This design was run with modified .lib files in place of the original ASAP7 PDK's. Gate delays, capacitances and power were changed (see the excerpt below), so these are not the results of the original ASAP7. The PDK's .lef, .gds and wire RC files are unchanged.

$ cat src/rtl/bounce_engine.sv
// Bouncing-sprite engine: steps N_SPR square sprites once per frame and
// renders a registered 6-bit pixel colour plus sticky per-frame overlap flags.
module bounce_engine #(
    parameter int          N_SPR  = 4,
    parameter int          SIZE   = 32,
    parameter int          H_RES  = 640,
    parameter int          V_RES  = 480,
    parameter logic [47:0] COLORS = {6'b101010, 6'b111111, 6'b001111, 6'b110011,
                                     6'b111100, 6'b000011, 6'b001100, 6'b110000}
) (
    input  logic             clk,
    input  logic             rst_n,
    input  logic             frame_start,
    input  logic             pause,
    input  logic [1:0]       speed_sel,
    input  logic [9:0]       hpos,
    input  logic [9:0]       vpos,
    input  logic             display_on,
    output logic [5:0]       rgb,
    output logic             busy,
    output logic [N_SPR-1:0] collide,
    output logic [7:0]       frame_cnt
);

    typedef enum logic [0:0] {
        IDLE = 1'b0,
        UPD  = 1'b1
    } state_t;

    localparam logic [10:0] X_LIM = 11'(H_RES - SIZE);
    localparam logic [10:0] Y_LIM = 11'(V_RES - SIZE);
    localparam logic [10:0] SZ    = 11'(SIZE);
    localparam logic [2:0]  LAST  = 3'(N_SPR - 1);

    // Result is {new_dir, new_pos}; the comparison runs at 11 bits so pos + step cannot wrap.
    function automatic logic [10:0] axis_step(
        input logic [9:0]  pos,
        input logic        dir,
        input logic [10:0] step,
        input logic [10:0] lim
    );
        logic [10:0] p;
        logic [10:0] res;
        p = {1'b0, pos};
        if (dir) begin
            if ((p + step) >= lim) begin
                res = {1'b0, lim[9:0]};
            end else begin
                res = {1'b1, 10'(p + step)};
            end
        end else begin
            if (p <= step) begin
                res = {1'b1, 10'd0};
            end else begin
                res = {1'b0, 10'(p - step)};
            end
        end
        return res;
    endfunction

    state_t           state_q, state_d;
    logic [2:0]       idx_q, idx_d;
    logic             busy_q, busy_d;
    logic [7:0]       frame_cnt_q, frame_cnt_d;
    logic [5:0]       rgb_q, rgb_d;
    logic [N_SPR-1:0] collide_q, collide_d;
    logic [9:0]       x_q [N_SPR];
    logic [9:0]       x_d [N_SPR];
    logic [9:0]       y_q [N_SPR];
    logic [9:0]       y_d [N_SPR];
    logic [N_SPR-1:0] dx_q, dx_d;
    logic [N_SPR-1:0] dy_q, dy_d;

    logic             accept_s;
    logic [N_SPR-1:0] hit_s;
    logic [N_SPR-1:0] others_s;
    logic [10:0]      step_x_s, step_y_s;
    logic [10:0]      nx_s, ny_s;

    // A frame_start arriving while an update is in flight is dropped completely.
    assign accept_s = frame_start && !busy_q;

    // Control FSM next state, update index and frame counter.
    always_comb begin
        state_d     = state_q;
        idx_d       = idx_q;
        busy_d      = busy_q;
        frame_cnt_d = accept_s ? (frame_cnt_q + 8'd1) : frame_cnt_q;
        case (state_q)
            IDLE: begin
                if (accept_s && !pause) begin
                    state_d = UPD;
                    idx_d   = 3'd0;
                    busy_d  = 1'b1;
                end else begin
                    state_d = IDLE;
                    idx_d   = 3'd0;
                    busy_d  = 1'b0;
                end
            end
            UPD: begin
                if (idx_q == LAST) begin
                    state_d = IDLE;
                    idx_d   = 3'd0;
                    busy_d  = 1'b0;
                end else begin
                    state_d = UPD;
                    idx_d   = idx_q + 3'd1;
                    busy_d  = 1'b1;
                end
            end
            default: begin
                state_d = IDLE;
                idx_d   = 3'd0;
                busy_d  = 1'b0;
            end
        endcase
    end

    // Sprite position/direction next state; only the indexed sprite moves, only in UPD.
    always_comb begin
        step_x_s = 11'd0;
        step_y_s = 11'd0;
        nx_s     = 11'd0;
        ny_s     = 11'd0;
        dx_d     = dx_q;
        dy_d     = dy_q;
        for (int i = 0; i < N_SPR; i++) begin
            x_d[i] = x_q[i];
            y_d[i] = y_q[i];
            if ((state_q == UPD) && (idx_q == 3'(i))) begin
                step_x_s = 11'((i % 4) + 1) << speed_sel;
                step_y_s = 11'(((i + 1) % 4) + 1) << speed_sel;
                nx_s     = axis_step(x_q[i], dx_q[i], step_x_s, X_LIM);
                ny_s     = axis_step(y_q[i], dy_q[i], step_y_s, Y_LIM);
                x_d[i]   = nx_s[9:0];
                dx_d[i]  = nx_s[10];
                y_d[i]   = ny_s[9:0];
                dy_d[i]  = ny_s[10];
            end else begin
                x_d[i]   = x_q[i];
                y_d[i]   = y_q[i];
                dx_d[i]  = dx_q[i];
                dy_d[i]  = dy_q[i];
            end
        end
    end

    // Pixel hit test, priority colour select and collision flag next state.
    always_comb begin
        hit_s    = {N_SPR{1'b0}};
        others_s = {N_SPR{1'b0}};
        for (int i = 0; i < N_SPR; i++) begin
            hit_s[i] = display_on
                    && ({1'b0, hpos} >= {1'b0, x_q[i]})
                    && ({1'b0, hpos} <  ({1'b0, x_q[i]} + SZ))
                    && ({1'b0, vpos} >= {1'b0, y_q[i]})
                    && ({1'b0, vpos} <  ({1'b0, y_q[i]} + SZ));
        end
        rgb_d = 6'b000000;
        for (int i = N_SPR - 1; i >= 0; i--) begin
            rgb_d = hit_s[i] ? COLORS[6*i +: 6] : rgb_d;
        end
        collide_d = collide_q;
        if (accept_s) begin
            collide_d = {N_SPR{1'b0}};
        end else begin
            for (int i = 0; i < N_SPR; i++) begin
                others_s     = hit_s;
                others_s[i]  = 1'b0;
                collide_d[i] = collide_q[i] | (hit_s[i] & (|others_s));
            end
        end
    end

    // State registers; reset scatters the sprites diagonally with mixed directions.
    always_ff @(posedge clk or negedge rst_n) begin
        if (!rst_n) begin
            state_q     <= IDLE;
            idx_q       <= 3'd0;
            busy_q      <= 1'b0;
            frame_cnt_q <= 8'd0;
            rgb_q       <= 6'b000000;
            collide_q   <= {N_SPR{1'b0}};
            for (int i = 0; i < N_SPR; i++) begin
                x_q[i]  <= 10'(24 * i);
                y_q[i]  <= 10'(16 * i);
                dx_q[i] <= ((i % 2) == 0);
                dy_q[i] <= (i < 2);
            end
        end else begin
            state_q     <= state_d;
            idx_q       <= idx_d;
            busy_q      <= busy_d;
            frame_cnt_q <= frame_cnt_d;
            rgb_q       <= rgb_d;
            collide_q   <= collide_d;
            dx_q        <= dx_d;
            dy_q        <= dy_d;
            for (int i = 0; i < N_SPR; i++) begin
                x_q[i] <= x_d[i];
                y_q[i] <= y_d[i];
            end
        end
    end

    assign rgb       = rgb_q;
    assign busy      = busy_q;
    assign collide   = collide_q;
    assign frame_cnt = frame_cnt_q;

endmodule

$ cat config.mk
export PLATFORM = asap7
export DESIGN_NAME = bounce_engine
export DESIGN_NICKNAME = d
export VERILOG_FILES = /design/src/rtl/bounce_engine.sv
export SDC_FILE = /design/constraint.sdc
export NUM_CORES = 1
export LEC_CHECK = 0
export BC_NLDM_LIB_FILES = /design/modified/asap7sc7p5t_AO_RVT_FF_nldm_211120.lib /design/modified/asap7sc7p5t_INVBUF_RVT_FF_nldm_220122.lib /design/modified/asap7sc7p5t_OA_RVT_FF_nldm_211120.lib /design/modified/asap7sc7p5t_SIMPLE_RVT_FF_nldm_211120.lib /design/modified/asap7sc7p5t_SEQ_RVT_FF_nldm_220123.lib
export BUFFER_PORTS_ARGS = -buffer_cell BUFx3_ASAP7_75t_R
export CAP_MARGIN = 25
export CORE_ASPECT_RATIO = 1.2
export CORE_MARGIN = 3
export CORE_UTILIZATION = 50
export CORNER = BC
export DETAILED_ROUTE_END_ITERATION = 8
export GPL_TIMING_DRIVEN = 0
export PLACE_DENSITY = 0.69
export SLEW_MARGIN = 20
export SYNTH_ARGS = -nofsm -noshare
export SYNTH_HDL_FRONTEND = slang
export SYNTH_SLANG_ARGS = --single-unit
$ cat constraint.sdc
# times in ps, capacitances in fF
create_clock -name clk -period 910 [get_ports clk]
set_input_delay 45.5 -clock clk [delete_from_list [all_inputs] [get_ports clk]]
set_output_delay 45.5 -clock clk [all_outputs]
set_load 5 [all_outputs]
$ cat asap7_excerpts/config.mk
# Excerpt of asap7/config.mk
# A value set with ?= is a default, which the design's own settings replace.
export DONT_USE_CELLS          = *x1p*_ASAP7* *xp*_ASAP7*
export DONT_USE_CELLS          += SDF* ICG*
export IO_PLACER_H             ?= M4
export IO_PLACER_V             ?= M5
export PLACE_DENSITY ?= 0.60
export MIN_ROUTING_LAYER       ?= M2
export MIN_CLK_ROUTING_LAYER   ?= M4
export MAX_ROUTING_LAYER       ?= M7
$ cat asap7_excerpts/tech.lef
# Excerpt of asap7/lef/asap7_tech_1x_201209.lef
LAYER M1
  TYPE ROUTING ;
  DIRECTION VERTICAL ;
  PITCH 0.036 ;
  WIDTH 0.018 ;
END M1
LAYER M2
  TYPE ROUTING ;
  DIRECTION HORIZONTAL ;
  WIDTH 0.018 ;
  PITCH 0.045 0.036 ;
END M2
LAYER M3
  TYPE ROUTING ;
  DIRECTION VERTICAL ;
  PITCH 0.036 ;
  WIDTH 0.018 ;
END M3
LAYER M4
  TYPE ROUTING ;
  DIRECTION HORIZONTAL ;
  PITCH 0.048 ;
  WIDTH 0.024 ;
END M4
LAYER M5
  TYPE ROUTING ;
  DIRECTION VERTICAL ;
  PITCH 0.048 ;
  WIDTH 0.024 ;
END M5
LAYER M6
  TYPE ROUTING ;
  DIRECTION HORIZONTAL ;
  PITCH 0.064 ;
  WIDTH 0.032 ;
END M6
LAYER M7
  TYPE ROUTING ;
  DIRECTION VERTICAL ;
  PITCH 0.064 ;
  WIDTH 0.032 ;
  TYPE ROUTING ;
  DIRECTION VERTICAL ;
END M7
# Excerpt of asap7/lef/asap7sc7p5t_28_R_1x_220121a.lef
SITE asap7sc7p5t
  CLASS CORE ;
  SIZE 0.054 BY 0.270 ;
END asap7sc7p5t
$ cat asap7_excerpts/setRC.tcl
# Excerpt of asap7/setRC.tcl
# kohm/um and fF/um, for estimates until the routed wires are extracted.
set_layer_rc -layer M2 -resistance 4.62311E-02 -capacitance 1.84542E-01
set_layer_rc -layer M3 -resistance 3.63251E-02 -capacitance 1.53955E-01
set_layer_rc -layer M4 -resistance 2.03083E-02 -capacitance 1.89434E-01
set_layer_rc -layer M5 -resistance 1.93005E-02 -capacitance 1.71593E-01
set_layer_rc -layer M6 -resistance 1.18619E-02 -capacitance 1.76146E-01
set_layer_rc -layer M7 -resistance 1.25311E-02 -capacitance 1.47030E-01
set_wire_rc -signal -resistance 3.23151E-02 -capacitance 1.73323E-01
set_wire_rc -clock -resistance 5.13971E-02 -capacitance 1.44549E-01
$ cat asap7_excerpts/modified/cells.lib
/* modified .lib: these are not the original PDK's values */
/* Excerpt of the modified library that the flow read. Cells: for some kinds of gate, the type with
   the most total area after synthesis (run 1). Some cells of the worst setup path after layout (run
   1) are included. Delay tables are given for some arcs of that path, cut to the rows and columns
   near its slews and loads. Where several tables fit an arc's edges, the slowest sets its delay;
   tables that set no delay on this path are left out. Further tables are examples, with their first
   few index points only. Units and nominal conditions, the same in each file, are given once.
   Everything else is left out. */
/* /design/modified/asap7sc7p5t_AO_RVT_FF_nldm_211120.lib (modified) */
library (asap7sc7p5t_AO_RVT_FF_nldm_211120) {
  delay_model : table_lookup;
  capacitive_load_unit (1,ff);
  leakage_power_unit : "1pW";
  time_unit : "1ps";
  voltage_unit : "1V";
  input_threshold_pct_fall : 50;
  input_threshold_pct_rise : 50;
  nom_voltage : 0.77;
  output_threshold_pct_fall : 50;
  output_threshold_pct_rise : 50;
  slew_lower_threshold_pct_fall : 10;
  slew_lower_threshold_pct_rise : 10;
  slew_upper_threshold_pct_fall : 90;
  slew_upper_threshold_pct_rise : 90;
  lu_table_template (delay_template_7x7_x1) {
    variable_1 : input_net_transition;
    variable_2 : total_output_net_capacitance;
  }
  power_lut_template (power_template_7x7_x1) {
    variable_1 : input_transition_time;
    variable_2 : total_output_net_capacitance;
  }
  cell (AO21x1_ASAP7_75t_R) {
    area : 0.08748;
    leakage_power () {
      value : 59.871;
    }
    pin (Y) {
      direction : output;
      function : "(A1 * A2) + (B)";
      internal_power () {
        related_pin : "B";
        when : "(!A1 * !A2)";
        rise_power (power_template_7x7_x1) {
          index_1 ("5, 10");
          index_2 ("0.72, 1.44, 2.88");
          values ( \
            "0.122072, 0.127815, 0.132795", \
            "0.11621, 0.120936, 0.126091" \
          );
        }
      }
    }
    pin (A1) {
      direction : input;
      capacitance : 0.570407;
    }
    pin (A2) {
      direction : input;
      capacitance : 0.583439;
    }
    pin (B) {
      direction : input;
      capacitance : 0.583706;
    }
  }
  cell (AO32x1_ASAP7_75t_R) {
    area : 0.11664;
    pin (Y) {
      direction : output;
      function : "(A1 * A2 * A3) + (B1 * B2)";
      timing () {
        related_pin : "B1";
        timing_sense : positive_unate;
        timing_type : combinational;
        when : "(A1 * A2 * !A3 * B2)";
        cell_fall (delay_template_7x7_x1) {
          index_1 ("20, 40, 80");
          index_2 ("0.72, 1.44, 2.88");
          values ( \
            "44.9401, 49.3916, 56.8192", \
            "55.1822, 59.6295, 66.9591", \
            "68.9395, 73.6947, 81.4122" \
          );
        }
      }
    }
    pin (A1) {
      direction : input;
      capacitance : 0.511458;
    }
    pin (A2) {
      direction : input;
      capacitance : 0.432158;
    }
    pin (A3) {
      direction : input;
      capacitance : 0.476052;
    }
    pin (B1) {
      direction : input;
      capacitance : 0.447036;
    }
    pin (B2) {
      direction : input;
      capacitance : 0.407642;
    }
  }
}
/* /design/modified/asap7sc7p5t_INVBUF_RVT_FF_nldm_220122.lib (modified) */
library (asap7sc7p5t_INVBUF_RVT_FF_nldm_211120) {
  lu_table_template (delay_template_7x7_x1) {
    variable_1 : input_net_transition;
    variable_2 : total_output_net_capacitance;
  }
  cell (BUFx2_ASAP7_75t_R) {
    area : 0.0729;
    leakage_power () {
      value : 78.2807;
    }
    pin (Y) {
      direction : output;
      function : "A";
    }
    pin (A) {
      direction : input;
      capacitance : 0.703991;
    }
  }
  cell (BUFx3_ASAP7_75t_R) {
    area : 0.08748;
    pin (Y) {
      direction : output;
      function : "A";
      timing () {
        related_pin : "A";
        timing_sense : positive_unate;
        timing_type : combinational;
        cell_fall (delay_template_7x7_x1) {
          index_1 ("5, 10");
          index_2 ("2.88, 5.76, 11.52");
          values ( \
            "20.9543, 25.0832, 32.3757", \
            "23.4092, 27.5278, 34.8232" \
          );
        }
      }
    }
    pin (A) {
      direction : input;
      capacitance : 0.846086;
    }
  }
  cell (INVx1_ASAP7_75t_R) {
    area : 0.04374;
    leakage_power () {
      value : 31.3116;
    }
    pin (Y) {
      direction : output;
      function : "!A";
      timing () {
        related_pin : "A";
        timing_sense : negative_unate;
        timing_type : combinational;
        cell_fall (delay_template_7x7_x1) {
          index_1 ("40, 80, 160");
          index_2 ("1.44, 2.88, 5.76, 11.52");
          values ( \
            "18.2234, 26.172, 38.1499, 57.2697", \
            "23.135, 33.6294, 49.8777, 74.249", \
            "28.8469, 42.9281, 64.1812, 97.2138" \
          );
        }
      }
    }
    pin (A) {
      direction : input;
      capacitance : 0.60167;
    }
  }
}
/* /design/modified/asap7sc7p5t_OA_RVT_FF_nldm_211120.lib (modified) */
library (asap7sc7p5t_OA_RVT_FF_nldm_211120) {
  lu_table_template (delay_template_7x7_x1) {
    variable_1 : input_net_transition;
    variable_2 : total_output_net_capacitance;
  }
  power_lut_template (power_template_7x7_x1) {
    variable_1 : input_transition_time;
    variable_2 : total_output_net_capacitance;
  }
  cell (OA21x2_ASAP7_75t_R) {
    area : 0.10206;
    leakage_power () {
      value : 129.048;
    }
    pin (Y) {
      direction : output;
      function : "(A1 * B) + (A2 * B)";
      timing () {
        related_pin : "A2";
        timing_sense : positive_unate;
        timing_type : combinational;
        cell_fall (delay_template_7x7_x1) {
          index_1 ("40, 80");
          index_2 ("1.44, 2.88");
          values ( \
            "50.3979, 55.3404", \
            "63.5336, 68.7214" \
          );
        }
      }
      internal_power () {
        related_pin : "B";
        when : "(!A1 * A2)";
        rise_power (power_template_7x7_x1) {
          index_1 ("5, 10");
          index_2 ("1.44, 2.88, 5.76");
          values ( \
            "0.296274, 0.309985, 0.325264", \
            "0.288223, 0.301024, 0.317115" \
          );
        }
      }
    }
    pin (A1) {
      direction : input;
      capacitance : 0.513236;
    }
    pin (A2) {
      direction : input;
      capacitance : 0.538247;
    }
    pin (B) {
      direction : input;
      capacitance : 0.528146;
    }
  }
}
/* /design/modified/asap7sc7p5t_SIMPLE_RVT_FF_nldm_211120.lib (modified) */
library (asap7sc7p5t_SIMPLE_RVT_FF_nldm_250407) {
  lu_table_template (delay_template_7x7) {
    variable_1 : input_net_transition;
    variable_2 : total_output_net_capacitance;
  }
  cell (AND2x2_ASAP7_75t_R) {
    area : 0.08748;
    cell_leakage_power : 108.754;
    leakage_power () {
      value : 108.754;
    }
    pin (Y) {
      direction : output;
      function : "(A * B)";
    }
    pin (A) {
      direction : input;
      capacitance : 0.52594;
    }
    pin (B) {
      direction : input;
      capacitance : 0.53662;
    }
  }
  cell (AND3x1_ASAP7_75t_R) {
    area : 0.08748;
    pin (Y) {
      direction : output;
      function : "(A * B * C)";
      timing () {
        related_pin : "C";
        timing_sense : positive_unate;
        timing_type : combinational;
        cell_fall (delay_template_7x7) {
          index_1 ("10, 20, 40, 80");
          index_2 ("0.72, 1.44, 2.88, 5.76");
          values ( \
            "26.0744, 29.9569, 36.9975, 50.4676", \
            "31.7895, 35.7362, 42.8395, 56.3164", \
            "39.8181, 43.9078, 51.1297, 64.7456", \
            "50.8009, 55.1449, 62.5316, 76.1714" \
          );
        }
      }
    }
    pin (A) {
      direction : input;
      capacitance : 0.607589;
    }
    pin (B) {
      direction : input;
      capacitance : 0.569576;
    }
    pin (C) {
      direction : input;
      capacitance : 0.600238;
    }
  }
  cell (FAx1_ASAP7_75t_R) {
    area : 0.20412;
    cell_leakage_power : 181.788;
    leakage_power () {
      value : 181.788;
    }
    pin (CON) {
      direction : output;
      function : "(!A * !B) + (!A * !CI) + (!B * !CI)";
      timing () {
        related_pin : "CI";
        timing_sense : negative_unate;
        timing_type : combinational;
        when : "(!A * B)";
        cell_rise (delay_template_7x7) {
          index_1 ("80, 160");
          index_2 ("2.88, 5.76");
          values ( \
            "92.109, 126.305", \
            "120.714, 164.878" \
          );
        }
      }
    }
    pin (SN) {
      direction : output;
      function : "(A * B * !CI) + (A * !B * CI) + (!A * B * CI) + (!A * !B * !CI)";
    }
    pin (A) {
      direction : input;
      capacitance : 1.61419;
    }
    pin (B) {
      direction : input;
      capacitance : 1.77116;
    }
    pin (CI) {
      direction : input;
      capacitance : 1.30452;
    }
  }
  cell (NAND2x1_ASAP7_75t_R) {
    area : 0.08748;
    cell_leakage_power : 59.1485;
    leakage_power () {
      value : 59.1485;
    }
    pin (Y) {
      direction : output;
      function : "(!A) + (!B)";
      timing () {
        related_pin : "A";
        timing_sense : negative_unate;
        timing_type : combinational;
        cell_rise (delay_template_7x7) {
          index_1 ("5, 10");
          index_2 ("0.72, 1.44, 2.88");
          values ( \
            "8.37534, 10.5378, 14.7412", \
            "10.1455, 12.3209, 16.5529" \
          );
        }
      }
    }
    pin (A) {
      direction : input;
      capacitance : 1.14372;
    }
    pin (B) {
      direction : input;
      capacitance : 1.14538;
    }
  }
  cell (NOR2x1_ASAP7_75t_R) {
    area : 0.08748;
    cell_leakage_power : 50.4602;
    leakage_power () {
      value : 50.4602;
    }
    pin (Y) {
      direction : output;
      function : "(!A * !B)";
      timing () {
        related_pin : "B";
        timing_sense : negative_unate;
        timing_type : combinational;
        cell_rise (delay_template_7x7) {
          index_1 ("10, 20, 40");
          index_2 ("0.72, 1.44");
          values ( \
            "10.8056, 13.8622", \
            "13.4046, 17.4967", \
            "16.8865, 22.2055" \
          );
        }
      }
    }
    pin (A) {
      direction : input;
      capacitance : 0.871552;
    }
    pin (B) {
      direction : input;
      capacitance : 0.883352;
    }
  }
  cell (OR3x1_ASAP7_75t_R) {
    area : 0.08748;
    cell_leakage_power : 69.8944;
    leakage_power () {
      value : 69.8944;
    }
    pin (Y) {
      direction : output;
      function : "(A) + (B) + (C)";
      timing () {
        related_pin : "C";
        timing_sense : positive_unate;
        timing_type : combinational;
        cell_fall (delay_template_7x7) {
          index_1 ("5, 10, 20");
          index_2 ("1.44, 2.88");
          values ( \
            "35.0349, 41.722", \
            "36.4218, 43.1072", \
            "39.0765, 45.765" \
          );
        }
      }
    }
    pin (A) {
      direction : input;
      capacitance : 0.522956;
    }
    pin (B) {
      direction : input;
      capacitance : 0.49055;
    }
    pin (C) {
      direction : input;
      capacitance : 0.517014;
    }
  }
  cell (TIEHIx1_ASAP7_75t_R) {
    area : 0.04374;
    cell_leakage_power : 1.04646;
    leakage_power () {
      value : 1.04646;
    }
    pin (H) {
      direction : output;
      function : "1";
    }
  }
  cell (XNOR2x2_ASAP7_75t_R) {
    area : 0.16038;
    cell_leakage_power : 196.044;
    leakage_power () {
      value : 196.044;
    }
    pin (Y) {
      direction : output;
      function : "(A * B) + (!A * !B)";
      timing () {
        related_pin : "A";
        timing_sense : non_unate;
        timing_type : combinational;
        cell_rise (delay_template_7x7) {
          index_1 ("5, 10, 20");
          index_2 ("1.44, 2.88");
          values ( \
            "33.7985, 37.4944", \
            "35.6818, 39.3865", \
            "38.978, 42.678" \
          );
        }
      }
    }
    pin (A) {
      direction : input;
      capacitance : 1.2554;
    }
    pin (B) {
      direction : input;
      capacitance : 1.17663;
    }
  }
}
/* /design/modified/asap7sc7p5t_SEQ_RVT_FF_nldm_220123.lib (modified) */
library (asap7sc7p5t_SEQ_RVT_FF_nldm_220123) {
  lu_table_template (delay_template_7x7) {
    variable_1 : input_net_transition;
    variable_2 : total_output_net_capacitance;
  }
  power_lut_template (passive_power_template_7x1) {
    variable_1 : input_transition_time;
  }
  cell (DFFASRHQNx1_ASAP7_75t_R) {
    area : 0.37908;
    leakage_power () {
      value : 266.939;
    }
    pin (QN) {
      direction : output;
      function : "IQN";
      timing () {
        related_pin : "CLK";
        timing_sense : non_unate;
        timing_type : rising_edge;
        cell_rise (delay_template_7x7) {
          index_1 ("5, 10");
          index_2 ("0.72, 1.44, 2.88");
          values ( \
            "62.0658, 67.9993, 77.7931", \
            "64.6111, 70.5617, 80.3601" \
          );
        }
      }
    }
    pin (CLK) {
      direction : input;
      capacitance : 0.513215;
      internal_power () {
        when : "(!D * !RESETN * !SETN * !QN)";
        rise_power (passive_power_template_7x1) {
          index_1 ("5, 10");
          values ( \
            "0.351225, 0.346143" \
          );
        }
      }
    }
    pin (D) {
      direction : input;
      capacitance : 0.635898;
    }
    pin (RESETN) {
      direction : input;
      capacitance : 0.818967;
    }
    pin (SETN) {
      direction : input;
      capacitance : 1.18775;
    }
    ff (IQN,IQNN) {
      clear : "!SETN";
      clocked_on : "CLK";
      next_state : "!D";
      preset : "!RESETN";
    }
  }
}
The following results are with the modified .lib, not the original.
Use of the excerpt's cells after synthesis (run 1)
{"lib_cell": "DFFASRHQNx1", "count": 101, "total_area_um2": 38.287}
{"lib_cell": "AO21x1", "count": 142, "total_area_um2": 12.422}
{"lib_cell": "OA21x2", "count": 95, "total_area_um2": 9.696}
{"lib_cell": "XNOR2x2", "count": 53, "total_area_um2": 8.500}
{"lib_cell": "AND2x2", "count": 80, "total_area_um2": 6.998}
{"lib_cell": "BUFx2", "count": 90, "total_area_um2": 6.561}
{"lib_cell": "INVx1", "count": 143, "total_area_um2": 6.255}
{"lib_cell": "FAx1", "count": 26, "total_area_um2": 5.307}
{"lib_cell": "AO32x1", "count": 40, "total_area_um2": 4.666}
{"lib_cell": "AND3x1", "count": 50, "total_area_um2": 4.374}
{"lib_cell": "OR3x1", "count": 50, "total_area_um2": 4.374}
{"lib_cell": "NAND2x1", "count": 46, "total_area_um2": 4.024}
{"lib_cell": "NOR2x1", "count": 42, "total_area_um2": 3.674}
{"lib_cell": "TIEHIx1", "count": 1, "total_area_um2": 0.044}
{"lib_cell": "types not in the excerpt (30)", "count": 379, "total_area_um2": 47.968}
{"lib_cell": "all cells", "count": 1338, "total_area_um2": 163.150}

Cell delays on the worst setup path of the routed design (run 1)
With extracted wires. A load is pins plus wire; the timer also models wire resistance, so a delay can differ from the table's value at that load.
{"block": "layout_path_start", "path_kind": "input-to-reg", "port_arrival_ps": 45.5}
{"lib_cell": "BUFx3", "pins": "A -> Y", "edges": "fall -> fall", "wire_delay_in_ps": 0.1, "in_slew_ps": 0.3, "fanout": 4, "load_fF": 7.79, "arc_delay_ps": 24.7}
{"lib_cell": "BUFx2", "pins": "A -> Y", "edges": "fall -> fall", "wire_delay_in_ps": 1.9, "in_slew_ps": 26.5, "fanout": 6, "load_fF": 7.68, "arc_delay_ps": 42.2}
{"lib_cell": "BUFx2", "pins": "A -> Y", "edges": "fall -> fall", "wire_delay_in_ps": 0.5, "in_slew_ps": 35.7, "fanout": 10, "load_fF": 10.80, "arc_delay_ps": 50.1}
{"lib_cell": "BUFx2", "pins": "A -> Y", "edges": "fall -> fall", "wire_delay_in_ps": 4.5, "in_slew_ps": 51.3, "fanout": 10, "load_fF": 11.70, "arc_delay_ps": 57.2}
{"lib_cell": "BUFx2", "pins": "A -> Y", "edges": "fall -> fall", "wire_delay_in_ps": 2.0, "in_slew_ps": 53.0, "fanout": 10, "load_fF": 10.00, "arc_delay_ps": 54.8}
{"lib_cell": "AO21x1", "pins": "B -> Y", "edges": "fall -> fall", "wire_delay_in_ps": 0.9, "in_slew_ps": 46.4, "fanout": 3, "load_fF": 2.19, "arc_delay_ps": 48.0}
{"lib_cell": "NOR2x1", "pins": "B -> Y", "edges": "fall -> rise", "wire_delay_in_ps": 0.1, "in_slew_ps": 27.9, "fanout": 1, "load_fF": 1.40, "arc_delay_ps": 19.1}
{"lib_cell": "FAx1", "pins": "CI -> CON", "edges": "rise -> fall", "wire_delay_in_ps": 0.1, "in_slew_ps": 28.5, "fanout": 1, "load_fF": 1.58, "arc_delay_ps": 42.0}
{"lib_cell": "FAx1", "pins": "CI -> CON", "edges": "fall -> rise", "wire_delay_in_ps": 0.1, "in_slew_ps": 85.3, "fanout": 5, "load_fF": 4.24, "arc_delay_ps": 110.3}
{"lib_cell": "INVx1", "pins": "A -> Y", "edges": "rise -> fall", "wire_delay_in_ps": 0.3, "in_slew_ps": 158.9, "fanout": 4, "load_fF": 3.43, "arc_delay_ps": 46.6}
{"lib_cell": "OA21x2", "pins": "A2 -> Y", "edges": "fall -> fall", "wire_delay_in_ps": 0.4, "in_slew_ps": 66.1, "fanout": 2, "load_fF": 1.28, "arc_delay_ps": 58.4}
{"lib_cell": "OR3x1", "pins": "C -> Y", "edges": "fall -> fall", "wire_delay_in_ps": 0.1, "in_slew_ps": 18.2, "fanout": 2, "load_fF": 2.08, "arc_delay_ps": 41.5}
{"lib_cell": "AND3x1", "pins": "C -> Y", "edges": "fall -> fall", "wire_delay_in_ps": 0.2, "in_slew_ps": 26.5, "fanout": 7, "load_fF": 4.77, "arc_delay_ps": 54.2}
{"lib_cell": "AO32x1", "pins": "B1 -> Y", "edges": "fall -> fall", "wire_delay_in_ps": 0.3, "in_slew_ps": 54.2, "fanout": 1, "load_fF": 0.70, "arc_delay_ps": 59.9}
{"lib_cell": "AND3x1", "pins": "C -> Y", "edges": "fall -> fall", "wire_delay_in_ps": 0.1, "in_slew_ps": 20.6, "fanout": 1, "load_fF": 0.71, "arc_delay_ps": 31.9}
{"lib_cell": "AO21x1", "pins": "B -> Y", "edges": "fall -> fall", "wire_delay_in_ps": 0.1, "in_slew_ps": 14.0, "fanout": 1, "load_fF": 0.78, "arc_delay_ps": 31.0}
{"block": "layout_path_end", "arrival_time_ps": 828.9, "required_time_ps": 991.1, "path_slack_ps": 162.2}

The following results are with the modified .lib, not the original.
==> run_results.csv, run 1 <==
group,metric,value,unit
grt,track_usage,0.0888,
critical_path,rr_startpoint,"x_q[11]",
sta,fmax,1.34,GHz
synthesis,ys_seq_area_frac,0.235,
clock_network,htree_levels,3,
job,drv_cap,0,
status,status,"complete, no violations",
floorplanning,fp.coreArea,319,sq um
sta,timing.final.crit_share,0.822,
clock_network,clkLatencyLatePin,87,ps
grt,grt_pass1_wl,6.66,mm
grt,grt_overflow,0,
cells_and_area,layout.cells.most_common,"INVx1",
critical_path,worst_setup_path_start_kind,"primary input",
critical_path,critPathKind,"in2reg",
synthesis,syn_area,163,sq um
clock_network,cts_tree,"done",
clock_network,clk_path_buf_depth,2,
power_and_ir_drop,p_per_area,9380,nW/um^2
sta,setup_tns,0,ps
floorplanning,fp.dieH,25.8,microns
clock_network,clockRootBuffer,"BUFx4",
floorplanning,io_pins,46,
clock_network,clock-sinks,101,
cells_and_area,diodes,0,
cells_and_area,most-common-layout-cells,"143 x INVx1, 142 x AO21x1, 101 x DFFASRHQNx1, 101 x TIEHIx1",
power_and_ir_drop,peakVddDrop,0.00344,V
synthesis,yosys-top-cells-area,"DFFASRHQNx1 23%, AO21x1 7.6%, OA21x2 5.9%",
cells_and_area,drive_gt1_frac,0.371,
cells_and_area,final_area,179,sq um
detailed_routing,vias,13816,
synthesis,synthCells,1338,
floorplanning,fp-row-count,72,
placed_design,gp_congestion,0.591,
power_and_ir_drop,leakagePower,112,nW
sta,setup_viol,0,
cells_and_area,final_util,0.561,
synthesis,avgSynthCellArea,0.122,sq um
critical_path,end_kind,"flip-flop",
synthesis,netlist.area_leader.share,0.235,
floorplanning,initial_core_util,0.511,
clock_network,clk_pin_slew_worst_paths,39,ps
floorplanning,die_x,22.5,microns
grt,grt_max_degree,48,
sta,rsz0062_at_grt,"no",
floorplanning,dieArea,580,sq um
synthesis,ys_ff_latch,101,
power_and_ir_drop,total_power,1.68,mW
synthesis,synth-main-ff-cell,"DFFASRHQNx1",
sta,slew-limit-headroom,0.410,
hold_path,whs_endpoint,"collide[3]",
grt,grt_pass1_vias,12041,
detailed_routing,dr_wl_m4,430,microns
sta,layout_min_cycle_time,748,ps
sta,timing.hold.ws,13.7,ps
placed_design,placed_area,176,sq um
hold_path,min_from,"frame_start",
critical_path,r2r_cells,13,
cells_and_area,final_nets,1553,
sta,finalHoldViolations,0,
sta,finClkSkew,7.70,ps
synthesis,synth.distinct_cells,44,
detailed_routing,first_pass_iters,5,
cells_and_area,area_growth,9.80,%
critical_path,reg2reg_slack,242,ps
detailed_routing,viasPerCell,8.38,
sta,timing.final.ws_setup,162,ps
detailed_routing,final_antenna_net_count,0,
synthesis,async_reset_ff_frac,1.00,
detailed_routing,drtIter0Drc,330,
clock_network,cts.repair.resized,0,
detailed_routing,m2_length,1.50,mm
hold_path,min_path_cells,4,
placed_design,dp_slack,87.5,ps
critical_path,path_max_fanout,10,
placed_design,dp.final_hpwl,3.30,mm
critical_path,critPathRequiredTime,991,ps
synthesis,yosysWarnings,1,
critical_path,r2r-end,"x_q[10]",
detailed_routing,dr_wl_m3,2.33,mm
sta,finalMaxSlewViolations,0,
cells_and_area,layoutNonFillerInstCount,1649,
sta,worst_pin_slew,189,ps
detailed_routing,wl,4.41,mm
synthesis,synth_top_area_cell,"DFFASRHQNx1",
detailed_routing,wl_per_cell,2.67,microns
critical_path,arrival,829,ps
placed_design,place_inst,1628,
hold_path,min_path_type,"in2reg",
placed_design,io_buffers,44,
clock_network,cts_buffers,9,
detailed_routing,remaining_drc_errors,0,
## cell usage after synthesis (10+ instances only)
cell and count:
FAx1 26, AND2x2 80, BUFx2 90, AND4x1 28, INVx1 143, AO22x1 33, AO221x1 38, OR3x1 50
OA211x2 36, MAJx2 26, AO21x1 142, OAI21x1 51, NOR2x1 42, XNOR2x2 53, OA21x2 95, NAND2x1 46
AND3x1 50, OR4x1 10, AO32x1 40, XOR2x2 26, AOI21x1 17, OR2x2 47, OA22x2 17, DFFASRHQNx1 101
## timing repair
action / CTS / global route
hold buffers: 5 / 0
endpoints found under the hold margin: 33 / 0
setup buffers: 0 / 0
## state kept, by name, indices dropped and copies added, names as in the netlist
signal / cells
busy: 1
collide: 4
dx_q: 4
dy_q: 4
frame_cnt: 8
idx_q: 3
rgb: 3
x_q: 37
y_q: 37
## cell families after synthesis
group,Yosys count,synth area share
other cells,1,0.000268
compound gates,502,0.349
buf+inv,236,0.0802
flops,101,0.235
simple gates,367,0.205
xor+xnor,79,0.0777
fa+ha+maj,52,0.0534
## critical path: stages
cell	delay (ps)
BUFx3	25
BUFx2	42
BUFx2	50
BUFx2	57
BUFx2	55
AO21x1	48
NOR2x1	19
FAx1	42
FAx1	110
INVx1	47
OA21x2	58
OR3x1	41
AND3x1	54
AO32x1	60
AND3x1	32
AO21x1	31
## report_power, final
part / leakage, nW / switching, mW / internal, mW / total (mW)
registers: 16.1 / 0.103 / 0.264 / 0.366
logic: 94.1 / 0.529 / 0.652 / 1.18
clock network: 1.61 / 0.0674 / 0.0647 / 0.132
## worst max-delay path by stage
| stage | startpoint | end | slack, ps | depth (start not counted) |
|---|---|---|---|---|
| finish | speed_sel[1] | y_q[35] | 162 | 16 |
| detailed placement | speed_sel[1] | y_q[35] | 88 | 16 |
| floorplan | speed_sel[1] | y_q[35] | 229 | 15 |
| global placement | speed_sel[1] | y_q[35] | 89 | 16 |
| CTS | speed_sel[1] | y_q[35] | 185 | 16 |
| global route | speed_sel[1] | y_q[35] | 157 | 16 |
## area by class of cell
cell class | instances | area, sq um
clock buffer | 12 | 1.71
sequential | 101 | 38.3
tap | 144 | 4.20
multi-input combinational | 1000 | 112
inverter | 145 | 6.37
buffer | 91 | 6.71
timing repair buffer | 51 | 5.12
fill | 1825 | 140
clock inverter | 4 | 0.598
tie | 101 | 4.42
## routing by layer
layer / track usage / up-vias / share of wire
M1: - / 4991 / -
M4: 0.0174 / 100 / 0.098
M5: 0.0247 / 0 / 0.034
M7: 0 / - / 0
M6: 0 / 0 / 0
M2: 0.189 / 7826 / 0.34
M3: 0.195 / 899 / 0.53
Power figures use the tool's default switching activity.
==> inputs of run 2 (changes only) <==
--- a/config.mk
+++ b/config.mk
@@ -5,6 +5,7 @@
 export SDC_FILE = /design/constraint.sdc
 export NUM_CORES = 1
 export LEC_CHECK = 0
+export ABC_AREA = 1
 export BC_NLDM_LIB_FILES = /design/modified/asap7sc7p5t_AO_RVT_FF_nldm_211120.lib /design/modified/asap7sc7p5t_INVBUF_RVT_FF_nldm_220122.lib /design/modified/asap7sc7p5t_OA_RVT_FF_nldm_211120.lib /design/modified/asap7sc7p5t_SIMPLE_RVT_FF_nldm_211120.lib /design/modified/asap7sc7p5t_SEQ_RVT_FF_nldm_220123.lib
 export BUFFER_PORTS_ARGS = -buffer_cell BUFx3_ASAP7_75t_R
 export CAP_MARGIN = 25
@@ -14,7 +15,7 @@
 export CORNER = BC
 export DETAILED_ROUTE_END_ITERATION = 8
 export GPL_TIMING_DRIVEN = 0
-export PLACE_DENSITY = 0.69
+export PLACE_DENSITY = 0.71
 export SLEW_MARGIN = 20
 export SYNTH_ARGS = -nofsm -noshare
 export SYNTH_HDL_FRONTEND = slang
==> constraint.sdc (replaced) <==
# times in ps, capacitances in fF
create_clock -name clk -period 660 [get_ports clk]
set_input_delay 33 -clock clk [delete_from_list [all_inputs] [get_ports clk]]
set_output_delay 33 -clock clk [all_outputs]
set_load 5 [all_outputs]
The following results are with the modified .lib, not the original.
==> run_results.csv, run 2 <==
group,metric,value,unit
status,status,"complete, no violations",
hold_path,min_path_type,"in2async",
critical_path,arrival,667,ps
sta,setup_viol,0,
synthesis,synth_common_cells,"506 x NAND2x1, 284 x INVx1, 231 x NOR2x1",
clock_network,clock-sinks,101,
clock_network,clkLatencyLatePin,72,ps
sta,worst_pin_slew,164,ps
job,drv_cap,0,
clock_network,clockRootBuffer,"BUFx8",
sta,slew-limit-headroom,0.486,
detailed_routing,viasPerCell,6.76,
critical_path,path_max_fanout,19,
synthesis,synth_most_common_cell,"NAND2x1",
clock_network,clk_pin_slew_worst_paths,24,ps
clock_network,cts_buffers,9,
detailed_routing,final_antenna_net_count,0,
power_and_ir_drop,leakagePower,137,nW
critical_path,r2r-end,"y_q[32]",
cells_and_area,diodes,0,
cells_and_area,final_util,0.552,
power_and_ir_drop,total_power,2.80,mW
critical_path,startpoint,"speed_sel[1]",
synthesis,synth-main-ff-cell,"DFFASRHQNx1",
floorplanning,fp.dieH,28.1,microns
sta,fmax,1.62,GHz
sta,timing.final.ws_setup,41.1,ps
synthesis,syn_area,203,sq um
detailed_routing,wl_per_cell,2.09,microns
detailed_routing,wl,4.47,mm
synthesis,synthCells,1816,
grt,track_usage,0.0783,
floorplanning,io_pins,46,
floorplanning,initial_core_util,0.512,
cells_and_area,most-common-layout-cells,"506 x NAND2x1, 284 x INVx1, 231 x NOR2x1",
grt,grt_pass1_vias,13528,
placed_design,dp.final_hpwl,3.58,mm
placed_design,dp_slack,-74.8,ps
critical_path,reg2reg_slack,71,ps
synthesis,yosysWarnings,1,
floorplanning,dieArea,685,sq um
cells_and_area,drive_gt1_frac,0.184,
sta,rsz0062_at_grt,"no",
cells_and_area,layout.cells.most_common,"NAND2x1",
clock_network,htree_levels,3,
synthesis,ys_seq_area_frac,0.189,
power_and_ir_drop,p_per_area,12800,nW/um^2
detailed_routing,first_pass_iters,4,
detailed_routing,vias,14432,
sta,timing.final.crit_share,0.938,
cells_and_area,nFillCells,2293,
floorplanning,die_x,24.4,microns
grt,grt_overflow,0,
grt,grt_max_degree,40,
sta,finClkSkew,4.39,ps
detailed_routing,drtIter0Drc,273,
synthesis,avgSynthCellArea,0.112,sq um
critical_path,worst_setup_path_start_kind,"primary input",
critical_path,critPathKind,"in2reg",
grt,grt_pass1_wl,6.90,mm
synthesis,ys_ff_latch,101,
placed_design,io_buffers,35,
detailed_routing,remaining_drc_errors,0,
synthesis,synth_top_area_cell,"NAND2x1",
critical_path,r2r_cells,12,
sta,finalMaxSlewViolations,0,
power_and_ir_drop,peakVddDrop,0.00270,V
sta,layout_min_cycle_time,619,ps
clock_network,cts.repair.resized,0,
floorplanning,fp.coreArea,397,sq um
synthesis,async_reset_ff_frac,1.00,
clock_network,clk_path_buf_depth,2,
placed_design,gp_congestion,0.600,
clock_network,cts_tree,"done",
critical_path,end_kind,"flip-flop",
critical_path,rr_startpoint,"y_q[31]",
synthesis,yosys-top-cells-area,"NAND2x1 22%, DFFASRHQNx1 19%, NOR2x1 10%",
cells_and_area,area_growth,7.94,%
sta,finalHoldViolations,0,
floorplanning,fp-row-count,80,
synthesis,netlist.area_leader.share,0.218,
synthesis,synth.distinct_cells,39,
critical_path,critPathRequiredTime,708,ps
cells_and_area,final_nets,2025,
[run 2: cell count changes in the layout (fill, tap and decap cells not counted), moves of 46 or more]
cell,previous run,this run
NAND3x1,2,107
NAND2x1,46,506
OR3x1,50,4
INVx1,143,284
NOR2x1,42,231
OA21x2,95,30
AOI21x1,17,80
XOR2x2,26,109
AO21x1,142,55
AND2x2,80,17
[run 2: critical path, cell delays in order]
cell	delay, ps
BUFx3	26
BUFx6f	37
NOR2x1	27
BUFx3	54
AND2x2	64
FAx1	35
INVx1	22
FAx1	39
INVx1	26
FAx1	61
NOR2x1	39
INVx1	34
OR4x1	33
NAND2x1	13
NOR2x1	40
AO21x1	35
INVx1	11
AOI21x1	17
[run 2: kinds of logic (layout without fill, tap and decap cells)]
| group | count (synthesis) | in the layout | synth area share |
|---|---|---|---|
| DFF | 101 | 101 | 0.189 |
| and+or+nand+nor | 934 | 934 | 0.447 |
| xor gates and xnor gates | 131 | 131 | 0.104 |
| buffers and inverters | 365 | 424 | 0.0925 |
| adders and majority gates | 38 | 38 | 0.0339 |
| other | 1 | 101 | 0.000216 |
| AOI/OAI and AO/OA | 246 | 246 | 0.134 |
[run 2: metal layers]
| layer | GRT usage | share of wire | wire length [microns] |
|---|---|---|---|
| M7 | 0 | 0 | 0 |
| M6 | 0 | 0.0013 | 6 |
| M5 | 0.0211 | 0.030 | 136 |
| M4 | 0.00945 | 0.073 | 328 |
| M3 | 0.177 | 0.54 | 2430 |
| M2 | 0.167 | 0.35 | 1570 |
[run 2: worst max path at each step]
stage	slack (ps)	end
2_1_floorplan	48	y_q[7]
3_3_place_gp	-72	y_q[7]
3_5_place_dp	-75	y_q[7]
4_1_cts	6	y_q[7]
5_1_grt	17	y_q[7]
6_report	41	y_q[7]
[run 2: report_power, final]
group	internal [mW]	switching [mW]	total, mW
sequential	0.363	0.118	0.481
combinational	0.909	1.22	2.13
clock	0.101	0.0928	0.194
[run 2: cell type report]
cell class                 count  area [sq um]  share of cell area
tie                          101          4.42              0.0202
sequential                   101          38.3               0.175
multi-input combinational   1349           146               0.666
inverter                     293          13.0              0.0593
timing repair buffer          46          4.64              0.0212
clock inverter                 4         0.612             0.00280
buffer                        71          5.72              0.0261
clock buffer                  10          1.90             0.00865
tap                          160          4.67              0.0213
[run 2: through the flow]
step                cells  cell area, sq um  hold slack [ps]  setup TNS [ps]
floorplan            1916               207            -10.3               0
CTS                  2135               219             3.15               0
finish               2135               219             8.27               0
global placement     2111               215             44.7            -888
detailed placement   2113               216             36.7            -989
global route         2135               219             6.97               0
[run 2: repair_timing]
action,in CTS,in global routing
endpoints found under the hold margin,31,0
hold buffers,8,0
setup buffers,0,1
setup endpoints to repair,0,8
==> inputs of run 3 (changes only) <==
--- a/config.mk
+++ b/config.mk
@@ -8,11 +8,12 @@
 export ABC_AREA = 1
 export BC_NLDM_LIB_FILES = /design/modified/asap7sc7p5t_AO_RVT_FF_nldm_211120.lib /design/modified/asap7sc7p5t_INVBUF_RVT_FF_nldm_220122.lib /design/modified/asap7sc7p5t_OA_RVT_FF_nldm_211120.lib /design/modified/asap7sc7p5t_SIMPLE_RVT_FF_nldm_211120.lib /design/modified/asap7sc7p5t_SEQ_RVT_FF_nldm_220123.lib
 export BUFFER_PORTS_ARGS = -buffer_cell BUFx3_ASAP7_75t_R
-export CAP_MARGIN = 25
+export CAP_MARGIN = 20
 export CORE_ASPECT_RATIO = 1.2
 export CORE_MARGIN = 3
 export CORE_UTILIZATION = 50
 export CORNER = BC
+export CTS_BUF_LIST = BUFx4_ASAP7_75t_R BUFx8_ASAP7_75t_R
 export DETAILED_ROUTE_END_ITERATION = 8
 export GPL_TIMING_DRIVEN = 0
 export PLACE_DENSITY = 0.71
The following results are with the modified .lib, not the original.
==> run_results.csv, run 3 (synthesis results as in run 2) <==
group,metric,value,unit
cells_and_area,final_nets,2025,
floorplanning,io_pins,46,
placed_design,dp_slack,-74.8,ps
placed_design,gp_congestion,0.600,
sta,setup_viol,0,
power_and_ir_drop,combPwrFrac,0.764,
detailed_routing,m2_length,1.58,mm
cells_and_area,drive_gt1_frac,0.184,
detailed_routing,dr_wl_m4,326,microns
critical_path,critPathRequiredTime,709,ps
cells_and_area,area_growth,7.83,%
clock_network,cts_buffers,9,
cells_and_area,layout.cells.most_common,"NAND2x1",
power_and_ir_drop,internal_power,1.36,mW
detailed_routing,drtIter0Drc,257,
sta,timing.final.ws_setup,41.6,ps
detailed_routing,wl,4.47,mm
detailed_routing,dr_wl_m3,2.43,mm
power_and_ir_drop,p_seq_frac,0.173,
sta,fmax,1.62,GHz
grt,grt_pass1_vias,13533,
power_and_ir_drop,leakagePower,137,nW
sta,finalHoldViolations,0,
power_and_ir_drop,p_sw_frac,0.513,
floorplanning,fp-row-count,80,
clock_network,clk_path_buf_depth,2,
clock_network,htree_levels,3,
detailed_routing,remaining_drc_errors,0,
detailed_routing,final_antenna_net_count,0,
floorplanning,fp.coreArea,397,sq um
clock_network,cts_tree,"done",
sta,timing.final.crit_share,0.937,
floorplanning,die_x,24.4,microns
status,status,"complete, no violations",
grt,grt_overflow,0,
floorplanning,initial_core_util,0.512,
power_and_ir_drop,total_power,2.79,mW
clock_network,clkLatencyLatePin,73,ps
detailed_routing,viasPerCell,6.76,
cells_and_area,diodes,0,
detailed_routing,first_pass_iters,4,
critical_path,worst_setup_path_start_kind,"primary input",
clock_network,clk_pin_slew_worst_paths,24,ps
power_and_ir_drop,p_per_area,12700,nW/um^2
sta,finClkSkew,4.93,ps
power_and_ir_drop,peakVddDrop,0.00270,V
detailed_routing,wl_per_cell,2.09,microns
placed_design,dp.final_hpwl,3.58,mm
placed_design,io_buffers,35,
grt,grt_max_degree,40,
sta,worst_pin_slew,165,ps
critical_path,critPathKind,"in2reg",
clock_network,clockRootBuffer,"BUFx8",
sta,slew-limit-headroom,0.484,
grt,track_usage,0.0783,
cells_and_area,most-common-layout-cells,"506 x NAND2x1, 284 x INVx1, 231 x NOR2x1",
power_and_ir_drop,p_clk_frac,0.064,
hold_path,min_path_type,"in2async",
critical_path,end_kind,"flip-flop",
sta,rsz0062_at_grt,"no",
sta,finalMaxSlewViolations,0,
grt,grt_pass1_wl,6.90,mm
power_and_ir_drop,power.switching,1.43,mW
floorplanning,fp.dieH,28.1,microns
clock_network,cts.repair.resized,0,
clock_network,clock-sinks,101,
detailed_routing,vias,14441,
job,drv_cap,0,
sta,layout_min_cycle_time,618,ps
floorplanning,dieArea,685,sq um
critical_path,arrival,667,ps
critical_path,path_max_fanout,19,
==> run 3: power groups by stage <==
stage	combinational, mW	sequential, mW	clock (mW)
after floorplan	1.91	0.470	0
after global placement	2.09	0.487	0
after detailed placement	2.12	0.488	0
after CTS	2.13	0.480	0.181
after global routing	2.22	0.488	0.189
final	2.13	0.481	0.178
==> run 3: routing by layer <==
metal / vias up / share of wire / track usage
M1: 5698 / - / -
M2: 8053 / 0.35 / 0.167
M3: 630 / 0.54 / 0.177
M4: 60 / 0.073 / 0.00945
M5: 0 / 0.030 / 0.0216
M6: 0 / 0 / 0
M7: - / 0 / 0
==> run 3: metrics by stage <==
stage	util	std cells	instance area, sq um	setup TNS, ps	hold WS (ps)
after floorplan	-	1916	207	0	-10.3
after global placement	0.542	2111	215	-888	44.7
after detailed placement	0.545	2113	216	-989	36.7
after CTS	0.552	2135	219	0	2.95
after global routing	0.552	2135	219	0	6.59
final	0.552	2135	219	0	8.12
==> run 3: critical path, stage by stage <==
cell and delay (ps):
BUFx3 26, BUFx6f 37, NOR2x1 27, BUFx3 56, AND2x2 64, FAx1 35, INVx1 21, FAx1 39
INVx1 26, FAx1 61, NOR2x1 39, INVx1 34, OR4x1 33, NAND2x1 13, NOR2x1 40, AO21x1 35
INVx1 11, AOI21x1 17
==> run 3: final timing paths <==
| kind | from | end | slack, ps | cells past startpoint |
|---|---|---|---|---|
| setup / recovery | speed_sel[1] | y_q[7] | 42 | 18 |
| hold / removal | rst_n | x_q[6] | 8 | 4 |
| setup reg to reg | y_q[31] | y_q[32] | 70 | 12 |
| hold reg to reg | collide[0] | collide[0] | 71 | 1 |
| max in group asynchronous | rst_n | y_q[4] | 488 | 6 |
| min in group clk | frame_start | frame_cnt[0] | 20 | 4 |
==> run 3: area by class of cell <==
class / count / area [sq um]
fill: 2295 / 178
multi-input combinational: 1349 / 146
sequential: 101 / 38.3
inverter: 293 / 13.0
buffer: 71 / 5.72
tap: 160 / 4.67
timing repair buffer: 46 / 4.64
tie: 101 / 4.42
clock buffer: 9 / 1.57
clock inverter: 5 / 0.714
==> run 3: repair_timing <==
| action | in CTS | in global routing |
|---|---|---|
| hold endpoints to repair | 31 | 0 |
| hold buffers | 8 | 0 |
| setup endpoints to repair | 0 | 8 |
| setup buffers | 0 | 1 |
